--- src/rtl/perf_params.sv ---
// Shared register offsets, CTRL/STATUS bit positions and the counter FSM
// state type for the performance-counter peripheral.
package perf_params;

  localparam int unsigned CTRL_OFF   = 0;
  localparam int unsigned STATUS_OFF = 1;
  localparam int unsigned CYC_LO_OFF = 2;
  localparam int unsigned CYC_HI_OFF = 3;
  localparam int unsigned INS_LO_OFF = 4;
  localparam int unsigned INS_HI_OFF = 5;
  localparam int unsigned CMP_OFF    = 6;

  localparam int unsigned CTRL_EN     = 0;
  localparam int unsigned CTRL_CLR    = 1;
  localparam int unsigned CTRL_FRZ    = 2;
  localparam int unsigned CTRL_IRQ_EN = 3;

  localparam int unsigned ST_RUN     = 0;
  localparam int unsigned ST_HALT    = 1;
  localparam int unsigned ST_CYC_OVF = 2;
  localparam int unsigned ST_INS_OVF = 3;
  localparam int unsigned ST_CMP_HIT = 4;

  typedef enum logic [1:0] {IDLE, RUN, HALTED} perf_state_t;

endpackage

--- src/rtl/perf_counter_mmio_if.sv ---
// Register-window bus between the CPU data path and the counter peripheral.
interface perf_counter_mmio_if #(
  parameter int unsigned ADDR_W = 3
) ();
  logic [ADDR_W-1:0] addr;
  logic              wr_en;
  logic              rd_en;
  logic [31:0]       wdata;
  logic [31:0]       rdata;
  logic              rdata_valid;

  modport master (output addr, wr_en, rd_en, wdata, input rdata, rdata_valid);
  modport slave  (input addr, wr_en, rd_en, wdata, output rdata, rdata_valid);
endinterface

--- src/rtl/perf_counter64.sv ---
// Free-running counter with synchronous clear; wrap_pulse marks the
// all-ones to zero transition.
module perf_counter64 #(
  parameter int unsigned CNT_W = 64
) (
  input  logic             clk,
  input  logic             cycle_count_rst,
  input  logic             inc,
  input  logic             clr,
  output logic [CNT_W-1:0] count,
  output logic             wrap_pulse
);

  logic [CNT_W-1:0] count_d, count_q;

  // Clear takes priority so a same-cycle increment never reports a wrap.
  always_comb begin
    count_d    = count_q;
    wrap_pulse = 1'b0;
    if (clr) begin
      count_d = '0;
    end else if (inc) begin
      count_d    = count_q + CNT_W'(1);
      wrap_pulse = &count_q;
    end
  end

  always_ff @(posedge clk or posedge cycle_count_rst) begin
    if (cycle_count_rst) count_q <= '0;
    else                 count_q <= count_d;
  end

  assign count = count_q;

endmodule

--- src/rtl/perf_counter_mmio.sv ---
// Memory-mapped cycle/instruction counter block with halt freeze, atomic
// 64-bit reads through LO-latched shadows, and a cycle-compare interrupt.
module perf_counter_mmio
  import perf_params::*;
#(
  parameter int unsigned CNT_W  = 64,
  parameter int unsigned ADDR_W = 3
) (
  input  logic                clk,
  input  logic                cycle_count_rst,
  input  logic                cnt_start,
  input  logic                instr_retire,
  input  logic                hlt,
  perf_counter_mmio_if.slave  bus,
  output logic                irq
);

  perf_state_t state_d, state_q;
  logic en_d, en_q, frz_d, frz_q, irq_en_d, irq_en_q;
  logic cyc_ovf_d, cyc_ovf_q, ins_ovf_d, ins_ovf_q, cmp_hit_d, cmp_hit_q;
  logic hlt_d, hlt_q;
  logic [31:0] cmp_d, cmp_q;
  logic [CNT_W-33:0] cyc_shadow_d, cyc_shadow_q, ins_shadow_d, ins_shadow_q;
  logic [31:0] rdata_d, rdata_q;
  logic        rdata_valid_d, rdata_valid_q;

  logic [ADDR_W-1:0] addr;
  logic [31:0]       addr_w;
  logic [CNT_W-1:0]  cyc_cnt, ins_cnt;
  logic              cyc_inc, ins_inc, cyc_wrap, ins_wrap, clr;
  logic              wr_ctrl, wr_status, cmp_set;

  assign addr   = bus.addr;
  assign addr_w = 32'(addr);

  assign cyc_inc = (state_q == RUN);
  assign ins_inc = (state_q == RUN) && instr_retire;

  perf_counter64 #(.CNT_W(CNT_W)) u_cyc_cnt (
    .clk             (clk),
    .cycle_count_rst (cycle_count_rst),
    .inc             (cyc_inc),
    .clr             (clr),
    .count           (cyc_cnt),
    .wrap_pulse      (cyc_wrap)
  );

  perf_counter64 #(.CNT_W(CNT_W)) u_ins_cnt (
    .clk             (clk),
    .cycle_count_rst (cycle_count_rst),
    .inc             (ins_inc),
    .clr             (clr),
    .count           (ins_cnt),
    .wrap_pulse      (ins_wrap)
  );

  always_comb begin
    state_d       = state_q;
    en_d          = en_q;
    frz_d         = frz_q;
    irq_en_d      = irq_en_q;
    cmp_d         = cmp_q;
    hlt_d         = hlt;
    cyc_shadow_d  = cyc_shadow_q;
    ins_shadow_d  = ins_shadow_q;
    rdata_d       = rdata_q;
    rdata_valid_d = 1'b0;
    clr           = 1'b0;

    wr_ctrl   = bus.wr_en && (addr_w == CTRL_OFF);
    wr_status = bus.wr_en && (addr_w == STATUS_OFF);
    cmp_set   = (state_q == RUN) && irq_en_q && (cyc_cnt[31:0] == cmp_q);

    if (wr_ctrl) begin
      en_d     = bus.wdata[CTRL_EN];
      frz_d    = bus.wdata[CTRL_FRZ];
      irq_en_d = bus.wdata[CTRL_IRQ_EN];
      clr      = bus.wdata[CTRL_CLR];
    end
    if (bus.wr_en && (addr_w == CMP_OFF)) cmp_d = bus.wdata;

    // Sticky flags: a new event in the same cycle as its W1C keeps the bit set.
    cyc_ovf_d = (cyc_ovf_q & ~(wr_status & bus.wdata[ST_CYC_OVF])) | cyc_wrap;
    ins_ovf_d = (ins_ovf_q & ~(wr_status & bus.wdata[ST_INS_OVF])) | ins_wrap;
    cmp_hit_d = (cmp_hit_q & ~(wr_status & bus.wdata[ST_CMP_HIT])) | cmp_set;

    unique case (state_q)
      IDLE: begin
        if (cnt_start) begin
          state_d = RUN;
          en_d    = 1'b1;
        end else if (wr_ctrl && bus.wdata[CTRL_EN]) begin
          state_d = RUN;
        end
      end
      RUN: begin
        if (wr_ctrl && !bus.wdata[CTRL_EN]) state_d = IDLE;
        else if (frz_q && hlt && !hlt_q)    state_d = HALTED;
      end
      HALTED: begin
        if (wr_ctrl) begin
          if (!bus.wdata[CTRL_EN]) state_d = IDLE;
          else if (!hlt)           state_d = RUN;
        end
      end
      default: state_d = IDLE;
    endcase

    if (bus.rd_en) begin
      rdata_valid_d = 1'b1;
      case (addr_w)
        CTRL_OFF:   rdata_d = {28'b0, irq_en_q, frz_q, 1'b0, en_q};
        STATUS_OFF: rdata_d = {27'b0, cmp_hit_q, ins_ovf_q, cyc_ovf_q,
                               state_q == HALTED, state_q == RUN};
        CYC_LO_OFF: begin
          rdata_d      = cyc_cnt[31:0];
          cyc_shadow_d = cyc_cnt[CNT_W-1:32];
        end
        CYC_HI_OFF: rdata_d = 32'(cyc_shadow_q);
        INS_LO_OFF: begin
          rdata_d      = ins_cnt[31:0];
          ins_shadow_d = ins_cnt[CNT_W-1:32];
        end
        INS_HI_OFF: rdata_d = 32'(ins_shadow_q);
        CMP_OFF:    rdata_d = cmp_q;
        default:    rdata_d = '0;
      endcase
    end

    if (clr) begin
      cyc_shadow_d = '0;
      ins_shadow_d = '0;
    end
  end

  always_ff @(posedge clk or posedge cycle_count_rst) begin
    if (cycle_count_rst) begin
      state_q       <= IDLE;
      en_q          <= 1'b0;
      frz_q         <= 1'b0;
      irq_en_q      <= 1'b0;
      cyc_ovf_q     <= 1'b0;
      ins_ovf_q     <= 1'b0;
      cmp_hit_q     <= 1'b0;
      hlt_q         <= 1'b0;
      cmp_q         <= '1;
      cyc_shadow_q  <= '0;
      ins_shadow_q  <= '0;
      rdata_q       <= '0;
      rdata_valid_q <= 1'b0;
    end else begin
      state_q       <= state_d;
      en_q          <= en_d;
      frz_q         <= frz_d;
      irq_en_q      <= irq_en_d;
      cyc_ovf_q     <= cyc_ovf_d;
      ins_ovf_q     <= ins_ovf_d;
      cmp_hit_q     <= cmp_hit_d;
      hlt_q         <= hlt_d;
      cmp_q         <= cmp_d;
      cyc_shadow_q  <= cyc_shadow_d;
      ins_shadow_q  <= ins_shadow_d;
      rdata_q       <= rdata_d;
      rdata_valid_q <= rdata_valid_d;
    end
  end

  assign bus.rdata       = rdata_q;
  assign bus.rdata_valid = rdata_valid_q;
  assign irq             = cmp_hit_q & irq_en_q;

endmodule

--- src/flat_wrapper.sv ---
// flat-port wrapper written by rule: the top's interface ports become plain ports
module perf_counter_mmio_flat import perf_params::*;
#(
  parameter int unsigned CNT_W  = 64,
  parameter int unsigned ADDR_W = 3
)
  (clk, cycle_count_rst, cnt_start, instr_retire, hlt, irq, bus_addr, bus_wr_en, bus_rd_en, bus_wdata, bus_rdata, bus_rdata_valid);
  perf_counter_mmio_if #(.ADDR_W(ADDR_W)) bus_i ();
  input  logic clk;
  input  logic cycle_count_rst;
  input  logic cnt_start;
  input  logic instr_retire;
  input  logic hlt;
  output logic irq;
  input wire logic [$bits(bus_i.addr)-1:0] bus_addr;
  input wire logic [$bits(bus_i.wr_en)-1:0] bus_wr_en;
  input wire logic [$bits(bus_i.rd_en)-1:0] bus_rd_en;
  input wire logic [$bits(bus_i.wdata)-1:0] bus_wdata;
  output wire logic [$bits(bus_i.rdata)-1:0] bus_rdata;
  output wire logic [$bits(bus_i.rdata_valid)-1:0] bus_rdata_valid;
  assign bus_i.addr = bus_addr;
  assign bus_i.wr_en = bus_wr_en;
  assign bus_i.rd_en = bus_rd_en;
  assign bus_i.wdata = bus_wdata;
  assign bus_rdata = bus_i.rdata;
  assign bus_rdata_valid = bus_i.rdata_valid;
  perf_counter_mmio #(.CNT_W(CNT_W), .ADDR_W(ADDR_W)) u_core (.clk(clk), .cycle_count_rst(cycle_count_rst), .cnt_start(cnt_start), .instr_retire(instr_retire), .hlt(hlt), .bus(bus_i), .irq(irq));
endmodule
--- config.mk ---
export PLATFORM = ihp-sg13g2
export DESIGN_NAME = perf_counter_mmio_flat
export DESIGN_NICKNAME = d
export VERILOG_FILES = /design/src/rtl/perf_params.sv /design/src/rtl/perf_counter_mmio_if.sv /design/src/rtl/perf_counter64.sv /design/src/rtl/perf_counter_mmio.sv /design/src/flat_wrapper.sv
export SDC_FILE = /design/constraint.sdc
export NUM_CORES = 1
export LEC_CHECK = 0
export ABC_AREA = 1
export BUFFER_PORTS_ARGS = -buffer_cell sg13g2_buf_2
export CAP_MARGIN = 20
export CORE_MARGIN = 35
export CORE_UTILIZATION = 45
export DETAILED_ROUTE_END_ITERATION = 12
export PLACE_DENSITY = 0.67
export SYNTH_ARGS = -nofsm -noshare
export SYNTH_HDL_FRONTEND = slang
export SYNTH_HIERARCHICAL = 1
export SYNTH_SLANG_ARGS = --single-unit
export TNS_END_PERCENT = 5
--- constraint.sdc ---
create_clock -name clk -period 6.8 [get_ports clk]
set_input_delay 0.34 -clock clk [delete_from_list [all_inputs] [get_ports clk]]
set_output_delay 0.34 -clock clk [all_outputs]
set_load 0.02 [all_outputs]
==> results of run 1 <==
## sequential cells by signal, summed over array words and instances, names as in the netlist
name,count
u_core/en_q,1
u_core/u_cyc_cnt/count,64
u_core/bus.rdata_valid,1
u_core/state_q,2
u_core/bus.rdata,32
u_core/hlt_q,1
u_core/cmp_hit_q,1
u_core/ins_ovf_q,1
u_core/frz_q,1
u_core/irq_en_q,1
u_core/cyc_shadow_q,32
u_core/cmp_q,32
u_core/cyc_ovf_q,1
u_core/ins_shadow_q,32
u_core/u_ins_cnt/count,64
## cell usage after synthesis (all sizes together)
master / number / area (um^2)
a21oi: 101 / 916
buf: 65 / 679
nand4: 22 / 240
and4: 2 / 29.0
xnor2: 9 / 131
o21ai: 202 / 1830
nor4: 21 / 229
inv: 278 / 1520
a22oi: 34 / 369
and2: 6 / 54.4
nand3: 45 / 408
xor2: 12 / 174
dfrbpq: 266 / 13000
nor2b: 64 / 595
and3: 2 / 25.4
nand2b: 17 / 154
nor3: 123 / 1200
nand3b: 5 / 63.5
nor2: 160 / 1190
a21o: 6 / 76.2
a221oi: 4 / 58.1
or2: 1 / 9.07
nand2: 258 / 1900
## metal layers
layer,part of all wire (%),global-route usage (%),vias to the layer above
Metal5,0,0,-
Metal2,50,18.4,5728
Metal4,4.5,0.135,0
Metal1,-,-,6126
Metal3,46,12.6,365
## metrics by stage
stage	area [um^2]	instances	worst slack [ps]
6_report	27900	1892	4140
5_1_grt	27900	1892	3930
4_1_cts	27900	1892	4170
2_1_floorplan	24900	1703	3900
3_5_place_dp	25800	1842	4180
3_3_place_gp	25800	1842	4290
## worst register-to-register path, stage by stage, from the launching register on
cell	delay [ps]
dfrbpq_1	250
nand2_2	100
nor2_1	90
nand4_1	260
nor3_2	150
nand4_1	130
nor3_2	150
nand4_1	240
nor3_2	170
nand4_1	230
buf_1	220
nor3_2	230
nand3_1	150
nand2b_1	70
nor2b_2	100
## kinds of logic (layout without fill, tap and decap cells)
family	Yosys count	after routing	share of synthesized area, %
DFF	266	266	52.4
buffers and inverters	343	532	8.83
xor gates and xnor gates	21	21	1.23
and+or+nand+nor	726	726	24.5
AOI/OAI and AO/OA	347	347	13.1
## area by class of cell
type	count	area (um^2)	area share [%]
inverters	278	1520	5.44
clock buffers	50	2070	7.43
repair buffers	204	1620	5.80
flip-flops and latches	266	13000	46.7
multi-input cells	1094	9650	34.6
## path summary, 6_finish.rpt
path / end / slack [ps] / startpoint / cells past startpoint
hold / removal: u_core/hlt_q / 140 / hlt / 1
max in group asynchronous: u_core/cmp_q[30] / 4960 / cycle_count_rst / 7
min in group asynchronous: u_core/ins_shadow_q[20] / 420 / cycle_count_rst / 2
setup / recovery: u_core/u_cyc_cnt/count[51] / 4140 / u_core/u_cyc_cnt/count[0] / 14
setup reg to reg: u_core/u_cyc_cnt/count[51] / 4140 / u_core/u_cyc_cnt/count[0] / 14
hold reg to reg: u_core/cmp_q[1] / 300 / u_core/cmp_q[1] / 2
## power groups by stage
stage                     combinational [W]  clock (W)  sequential, W
final                              0.000560    0.00146        0.00262
after floorplan                    0.000362          0        0.00260
after global routing               0.000625    0.00152        0.00264
after CTS                          0.000558    0.00147        0.00262
after detailed placement           0.000552          0        0.00264
after global placement             0.000546          0        0.00263
## layout by cell type, fill, tap and decap left out, drive strengths merged
cell type,instances
a21o,6
a21oi,101
a221oi,4
a22oi,34
and2,6
and3,2
and4,2
buf,254
dfrbpq,266
inv,278
nand2,258
nand2b,17
nand3,45
nand3b,5
nand4,22
nor2,160
nor2b,64
nor3,123
nor4,21
o21ai,202
or2,1
xnor2,9
xor2,12
==> key figures, run 1 <==
Outcome
  • Status: finished clean

Clock network
  • CTS tree: done
  • Post CTS Setup Buffer Count: 0
  • Root Driver: buf_8
  • Clk sinks: 266
  • Post-cts resize count: 0
  • Clock latency on the worst-skew pair: 310 ps
  • Post-CTS Hold Fix Bufs: 0
  • CTS Buf Count: 43
  • H-tree depth: 3
  • Clk slew on worst S/H paths: 30 ps
  • Maximum buffer depth of the clock tree: 3

Power
  • Clock power share: 31.4%
  • Switching power total: 0.00100 W
  • Switching Share: 21.6%
  • Internal power: 0.00364 W
  • Worst VDD drop: 8240 uV
  • Gate power share: 12.1%
  • Reg power frac: 56.5%
  • Tot Pwr: 0.00464 W
  • PwrDens: 166 nW/um^2
  • LEAKAGE: 1780 nW

Global routing
  • Gr ovfl total: 0
  • Vias in the first global route: 12000
  • Largest net degree at the start of global routing: 9
  • First-pass GRT wire length: 84000 um
  • Gr usage total: 7.65%
  • Initial antenna violation count: 0

Cells and area
  • Layout Nets: 1929
  • Final Util: 51.5%
  • Post-synthesis to final-layout area growth: 12.1%
  • Fill cells: 3107
  • Fraction of layout cells with a size suffix above 1: 8.30%
  • Diode count: 0

Setup path
  • CP Buf/Inv Count: 1
  • CP Class: reg2reg
  • CP max stage cell: nand4_1
  • Worst Setup Start Kind: flop
  • Worst Setup End Kind: flop
  • Critical path required time: 6990 ps
  • Crit path arrival time: 2850 ps
  • Crit path largest cell delay: 260 ps
  • Crit-path cells: nand2_2 > nor2_1 > nand4_1 > nor3_2 > nand4_1 > nor3_2 > nand4_1 > nor3_2 > nand4_1 > buf_1 > nor3_2 > nand3_1 > nand2b_1 > nor2b_2
  • CP top delay family: simple AND/OR/NAND/NOR gates
  • Crit-path max FO: 8

Yosys
  • Post-synthesis cell type count: 31
  • Synthesized area per cell: 14.6 um^2
  • Yosys warns: 6
  • Sequential share of the synthesized area: 52.4%
  • Syn Inst Count: 1703
  • Syn_nets: 1745
  • Number of synthesized register bits: 266
  • Mapped cell area: 24900 um^2

Worst hold path
  • Hold Path Class: in2reg

Floorplanning
  • Full die area: 93100 um^2
  • Die Ht: 305 um
  • FP Rows: 61
  • Ports: 76
  • Initial core utilization: 46.0%
  • Tap Count: 0
  • Core area: 54100 um^2
  • DIE WIDTH: 305 um

Routing
  • Metal2 WL: 28000 um
  • Drt total wl: 56000 um
  • DRT Pass-1 Iters: 4
  • Initial drt markers: 770
  • Detail Route Metal3 WL: 25500 um
  • Drt via density: 6.46
  • Vias: 12200
  • Metal4 wire length: 2530 um
  • Wire length per cell: 29.6 um
  • ANT nets after route: 0
  • Post-route DRC: 0

Timing
  • Setup violations, final: 0
  • RSZ-0062 raised after global routing: false
  • Slew HR: 79.6%
  • Skew final: 11.9 ps
  • Max-fanout violation count: 0
  • Max Clk Rate: 376 MHz
  • Fin crit share: 39.1%
  • Setup TNS Final: 0 ps
  • Final Max Slew Viols: 0
  • Tmin final: 2660 ps
  • Worst slew pin tran: 513 ps
  • Final hold violations: 0
  • Min Hold Slack: 141 ps

Run
  • Max-cap viol count: 0

Placement
  • I/O Buffers: 75
  • Detailed placement HPWL: 44400 um
  • Gpl congestion: 0.490
(Power assumes the default switching activity.)
==> run 2, diff against run 1 <==
PLACE_DENSITY = 0.69   (was 0.67)
clock period = 2.3 ns   (was 6.8 ns; I/O delays follow)
==> key figures, run 2 (synthesis gave the netlist of run 1 again) <==
Timing
  • Final hold violations: 0 (unchanged)
  • Setup violations, final: 2 (+2)
  • RSZ-0062 raised after global routing: true
  • Max-fanout violation count: 0 (unchanged)
  • Skew final: 9.76 ps (-2.11 ps)
  • Final Max Slew Viols: 0 (unchanged)
  • Worst slew pin tran: 428 ps (-85.1 ps)
  • Fin crit share: 101% (+61 points)
  • Max Clk Rate: 432 MHz (+15%)
  • Slew HR: 82.9% (+3.4 points)
  • Tmin final: 2310 ps (-345 ps)
  • Worst setup margin: -12.3 ps (-4160 ps)

Global routing
  • Gr ovfl total: 0 (unchanged)
  • Initial antenna violation count: 0 (unchanged)
  • First-pass GRT wire length: 84800 um (+1.0%)
  • Largest net degree at the start of global routing: 9 (unchanged)
  • Vias in the first global route: 12400 (+3.5%)
  • Gr usage total: 7.69% (+0.047 points)

Placement
  • Placed Area: 26000 um^2 (+0.75%)
  • Detailed placement HPWL: 44400 um (about the same)
  • Placed cell count: 1867 (+1.4%)
  • I/O Buffers: 75 (unchanged)
  • Gpl congestion: 0.503 (+2.5%)

Power
  • PwrDens: 477 nW/um^2 (+190%)
  • LEAKAGE: 1740 nW (-2.0%)
  • Worst VDD drop: 8270 uV (+0.30%)

Routing
  • Post-route DRC: 0 (unchanged)
  • Initial drt markers: 880 (+14%)
  • Vias: 12500 (+2.6%)
  • DRT Pass-1 Iters: 5 (+1)
  • ANT nets after route: 0 (unchanged)
  • Drt via density: 6.34 (-1.8%)
  • Wire length per cell: 28.8 um (-2.7%)
  • Drt total wl: 56900 um (+1.5%)

Setup path
  • Flop-to-flop setup slack: -10 ps (-4160 ps)
  • Reg2reg end: u_core/u_cyc_cnt/count[62]
  • Crit-path max FO: 6 (-2)
  • Worst Setup SP: u_core/u_cyc_cnt/count[5]
  • Critical path required time: 2490 ps (-4500 ps)
  • FF-to-FF path depth: 15 (+1)
  • CP Class: reg2reg
  • CP endpoint: u_core/u_cyc_cnt/count[62]
  • Crit path arrival time: 2500 ps (-350 ps)
  • Worst Setup End Kind: flop
  • Reg2reg start: u_core/u_cyc_cnt/count[5]
  • Worst Setup Start Kind: flop

Floorplanning
  • FP Rows: 61 (unchanged)
  • Ports: 76 (unchanged)
  • Die Ht: 305 um (unchanged)
  • Core area: 54100 um^2 (unchanged)
  • Tap Count: 0 (unchanged)
  • DIE WIDTH: 305 um (unchanged)
  • Full die area: 93100 um^2 (unchanged)
  • Initial core utilization: 46.0% (unchanged)

Clock network
  • Clk slew on worst S/H paths: 20 ps (about the same)
  • CTS Buf Count: 43 (unchanged)
  • CTS tree: done
  • Clk sinks: 266 (unchanged)
  • Clock latency on the worst-skew pair: 310 ps (about the same)
  • Maximum buffer depth of the clock tree: 3 (unchanged)
  • Root Driver: buf_8
  • H-tree depth: 3 (unchanged)

Run
  • Max-cap viol count: 0 (unchanged)

Cells and area
  • Diode count: 0 (unchanged)
  • Register area: 13000 um^2 (+0.13%)
  • Leading cell type in the layout, fill and taps excluded: inv_1
  • Finished Cell Area: 29000 um^2 (+3.8%)
  • Multi-input logic area: 9740 um^2 (+0.90%)
  • Fill cells: 3000 (-3.4%)
  • Post-synthesis to final-layout area growth: 16.4%
  • Most frequent cells in the layout: inv_1, dfrbpq_1, nand2_1
  • Post-route insts no fill: 1975 (+4.4%)
  • Fraction of layout cells with a size suffix above 1: 9.92% (+1.6 points)
  • Layout Nets: 2012 (+4.3%)

Worst hold path
  • Hold Path Class: in2reg

Outcome
  • Status: finished with violations
  • Violated checks: negative setup slack
## run 2: worst max-delay path, cell delays in order (launching register included)
cell      delay, ps
dfrbpq_2        190
nand3_1         110
nor2_2           60
nand4_1         170
nor3_2          160
nand4_1         150
nor3_2          170
nand4_1         210
nor3_2          180
nand4_1         150
buf_4           140
buf_2            90
nor2_2           90
nand3b_1        140
o21ai_1         120
nor2b_1          40
## run 2: worst min path at each step
stage,from,end,slack [ps],cells after the start
finish,cnt_start,u_core/en_q,40,3
floorplan,bus_rd_en,u_core/bus.rdata_valid,150,0
detailed placement,hlt,u_core/hlt_q,230,1
global route,cnt_start,u_core/en_q,30,3
global placement,hlt,u_core/hlt_q,220,1
CTS,cnt_start,u_core/en_q,9,3
## run 2: metrics by stage
| stage | util, % | total power (W) | setup slack, ps | TNS, ps | hold WS [ps] |
|---|---|---|---|---|---|
| floorplan | - | 0.00875 | 283 | 0 | 147 |
| finish | 53.5 | 0.0138 | -12.3 | -21.5 | 37.1 |
| CTS | 52.9 | 0.0138 | 56.1 | 0 | 9.10 |
| detailed placement | 48.1 | 0.00944 | 65.8 | 0 | 227 |
| global placement | 48.1 | 0.00940 | 160 | 0 | 220 |
| global route | 53.5 | 0.0143 | -166 | -2740 | 28.5 |
## run 2: metal layers
layer	part of all wire, %	global-route usage [%]	wire length (um)
Metal5	0.17	0	98
Metal4	4.2	0.180	2380
Metal3	46	12.9	25900
Metal2	50	18.2	28500
## run 2: area by class of cell
cell class / count / area share (%)
Timing Repair Buffer: 287 / 8.91
Multi-Input combinational cell: 1094 / 33.6
Inverter: 278 / 5.26
Sequential cell: 266 / 45.1
Clock buffer: 50 / 7.15
## run 2: report_power, final
| part | internal [W] | switching, W |
|---|---|---|
| registers | 0.00730 | 0.000436 |
| clock network | 0.00287 | 0.00143 |
| logic | 0.000676 | 0.00111 |
| total | 0.0108 | 0.00298 |
## run 2: repair_timing
item / 4_1_cts / 5_1_grt
resized for setup: 0 / 33
hold buffers: 34 / 0
setup endpoints to repair: 0 / 48
endpoints found under the hold margin: 35 / 0
setup buffers: 0 / 24
==> run 3, diff against run 2 <==
ABC_AREA = not set   (was 1)
SYNTH_HIERARCHICAL = not set   (was 1)
==> key figures, run 3 <==
Worst hold path
  • Worst Hold End: u_core.cmp_hit_q
  • Hold Path Class: in2reg
  • Hold path cells: 4 (+1)
  • Min-delay src: bus_wr_en

Global routing
  • Vias in the first global route: 11400 (-8.6%)
  • Gr ovfl total: 0 (unchanged)
  • Initial antenna violation count: 0 (unchanged)
  • First-pass GRT wire length: 82500 um (-2.7%)
  • Largest net degree at the start of global routing: 9 (unchanged)
  • Gr usage total: 7.50% (-0.20 points)

Cells and area
  • Register area: 13000 um^2 (-0.13%)
  • Final Util: 52.5% (-1.0 points)
  • Leading cell type in the layout, fill and taps excluded: dfrbpq_1
  • Fraction of layout cells with a size suffix above 1: 8.19% (-1.7 points)
  • Most frequent cells in the layout: dfrbpq_1, nand2_1, nor2_1
  • Fill cells: 2979 (-0.70%)
  • Diode count: 0 (unchanged)
  • Post-synthesis to final-layout area growth: 14.1%
  • Post-route insts no fill: 1673 (-15%)
  • Multi-input logic area: 10600 um^2 (+8.7%)
  • Layout Nets: 1710 (-15%)

Floorplanning
  • Initial core utilization: 46.0% (unchanged)
  • DIE WIDTH: 305 um (unchanged)
  • Die Ht: 305 um (unchanged)
  • FP Rows: 61 (unchanged)
  • Tap Count: 0 (unchanged)
  • Ports: 76 (unchanged)
  • Full die area: 93100 um^2 (unchanged)
  • Core area: 54100 um^2 (unchanged)

Timing
  • Final hold violations: 0 (unchanged)
  • Skew final: 8.80 ps (-0.956 ps)
  • Setup violations, final: 0 (-2)
  • Tmin final: 1880 ps (-430 ps)
  • RSZ-0062 raised after global routing: false
  • Setup TNS Final: 0 ps (+21.5 ps)
  • Worst slew pin tran: 656 ps (+229 ps)
  • Final Max Slew Viols: 0 (unchanged)
  • Fin crit share: 81.8% (-19 points)
  • Slew HR: 73.8% (-9.1 points)
  • Max Clk Rate: 531 MHz (+23%)
  • Max-fanout violation count: 0 (unchanged)
  • Worst setup margin: 418 ps (+430 ps)

Clock network
  • Post-cts resize count: 0 (unchanged)
  • Post CTS Setup Buffer Count: 0 (unchanged)
  • CTS Buf Count: 43 (unchanged)
  • Root Driver: buf_8
  • Clk sinks: 266 (unchanged)
  • Clk slew on worst S/H paths: 30 ps (about the same)
  • CTS tree: done
  • Clock latency on the worst-skew pair: 310 ps (about the same)
  • Maximum buffer depth of the clock tree: 3 (unchanged)
  • H-tree depth: 3 (unchanged)
  • Post-CTS Hold Fix Bufs: 35 (+2.9%)

Routing
  • Detail Route Metal3 WL: 25000 um (-3.4%)
  • Initial drt markers: 612 (-30%)
  • Drt via density: 6.67 (+5.1%)
  • Metal2 WL: 27400 um (-3.8%)
  • DRT Pass-1 Iters: 5 (unchanged)
  • Drt total wl: 54500 um (-4.2%)
  • Post-route DRC: 0 (unchanged)
  • Wire length per cell: 32.6 um (+13%)
  • ANT nets after route: 0 (unchanged)
  • Vias: 11200 (-11%)
  • Metal4 wire length: 1990 um (-16%)

Yosys
  • Syn_nets: 1523 (-13%)
  • Synth area leaders: dfrbpq_1, nand2_1, mux2_1
  • Ys flop type: dfrbpq_1
  • Synthesized area per cell: 16.8 um^2 (+15%)
  • Syn Inst Count: 1481 (-13%)
  • Yosys warns: 1 (-5)
  • Post-synthesis cell type count: 33 (+6.5%)
  • Share of the synthesized area in the top cell type: 52.4% (about the same)
  • Mapped cell area: 24900 um^2 (unchanged)
  • Sequential share of the synthesized area: 52.4% (about the same)
  • Area leader, netlist: dfrbpq_1
  • Most frequent cells after synthesis: dfrbpq_1, nand2_1, nor2_1
  • Number of synthesized register bits: 266 (unchanged)
  • Count leader, synth: dfrbpq_1

Outcome
  • Status: finished clean

Setup path
  • Reg2reg start: u_core.u_ins_cnt.count[0]
  • CP top delay family: simple AND/OR/NAND/NOR gates
  • Crit-path max FO: 6 (unchanged)
  • FF-to-FF path depth: 6 (-9)
  • Critical path required time: 2490 ps (about the same)
  • CP Class: reg2reg
  • CP max stage cell: nor3_1
  • Worst Setup Start Kind: flop
  • Crit path arrival time: 2070 ps (-430 ps)
  • CP Buf/Inv Count: 0 (-2)
  • Flop-to-flop setup slack: 420 ps (+430 ps)
  • Reg2reg end: u_core.u_ins_cnt.count[37]
  • Crit path largest cell delay: 320 ps (+110 ps)
  • Crit-path cells: nand4_1 > nor3_1 > nand3_1 > nor3_1 > nand3_1 > mux2_1
  • Worst Setup End Kind: flop

Power
  • Switching Share: 19.7% (-1.9 points)
  • Internal power: 0.0105 W (-2.7%)
  • Clock power share: 32.7% (+1.6 points)
  • PwrDens: 462 nW/um^2 (-3.1%)
  • Reg power frac: 57.7% (+1.7 points)
  • Worst VDD drop: 9950 uV (+20%)
  • Gate power share: 9.5% (-3.4 points)
  • Switching power total: 0.00258 W (-13%)
  • LEAKAGE: 1780 nW (+2.0%)

Placement
  • I/O Buffers: 75 (unchanged)
  • Pre-CTS setup slack: 483 ps (+417 ps)
  • Gpl congestion: 0.512 (+1.9%)
  • Detailed placement HPWL: 42600 um (-4.1%)
  • Placed cell count: 1588 (-15%)

Run
  • Max-cap viol count: 0 (unchanged)
run 3: changes by cell type in the layout (fill, tap and decap cells not counted), sizes merged, moves of 49 or more:
cell	change
inv	-227
nor3	-90
xor2	+49
nor2b	-61
o21ai	-128
mux2	+70
xnor2	+68
run 3: layout make-up:
class                      instances  share of cell area (%)
inverter                          51                   0.997
multi-input combinational       1037                    37.3
clock buffer                      50                    7.30
timing repair buffer             269                    8.54
sequential                       266                    45.9
run 3: cells by family (layout without fill, tap and decap cells):
| logic type | after synthesis | in the layout | share of synthesized area (%) |
|---|---|---|---|
| mux | 72 | 72 | 5.41 |
| buf+inv | 178 | 370 | 5.08 |
| simple gates | 606 | 606 | 20.5 |
| compound gates | 221 | 221 | 8.61 |
| flops | 266 | 266 | 52.4 |
| xor+xnor | 138 | 138 | 8.05 |
run 3: worst max-delay path by stage:
stage,slack (ps),depth (start not counted),end,from
final,420,6,u_core.u_ins_cnt.count[37],u_core.u_ins_cnt.count[0]
after global routing,280,8,u_core.u_cyc_cnt.count[21],u_core.u_cyc_cnt.count[0]
after CTS,470,8,u_core.u_cyc_cnt.count[48],u_core.u_cyc_cnt.count[0]
after detailed placement,480,6,u_core.u_ins_cnt.count[37],u_core.u_ins_cnt.count[0]
after global placement,510,6,u_core.u_ins_cnt.count[58],u_core.u_ins_cnt.count[29]
after floorplan,740,9,u_core.u_ins_cnt.count[51],u_core.u_ins_cnt.count[21]
run 3: per-stage QoR:
step	area [um^2]	hold WS (ps)	total power, W
2_1_floorplan	24900	147	0.00833
3_3_place_gp	25800	231	0.00877
3_5_place_dp	25800	230	0.00882
4_1_cts	28400	120	0.0131
5_1_grt	28400	140	0.0135
6_report	28400	157	0.0131
run 3: metal layers:
layer   global-route usage, %  vias up  share of wire (%)
Metal1                      -     5588                  -
Metal2                   18.1     5287                 50
Metal3                   12.3      279                 46
Metal4                 0.0900        6                3.6
Metal5                      0        -              0.088
run 3: tightest hold or removal path: stages:
cell,delay [ps]
buf_2,80
nand2_1,90
o21ai_1,80
nand2_1,30
run 3: power by group through the flow:
stage	Sequential, W	Combinational (W)	Clock, W
floorplan	0.00741	0.000922	0
global placement	0.00760	0.00117	0
detailed placement	0.00763	0.00119	0
CTS	0.00758	0.00125	0.00431
global route	0.00764	0.00137	0.00446
finish	0.00758	0.00125	0.00430
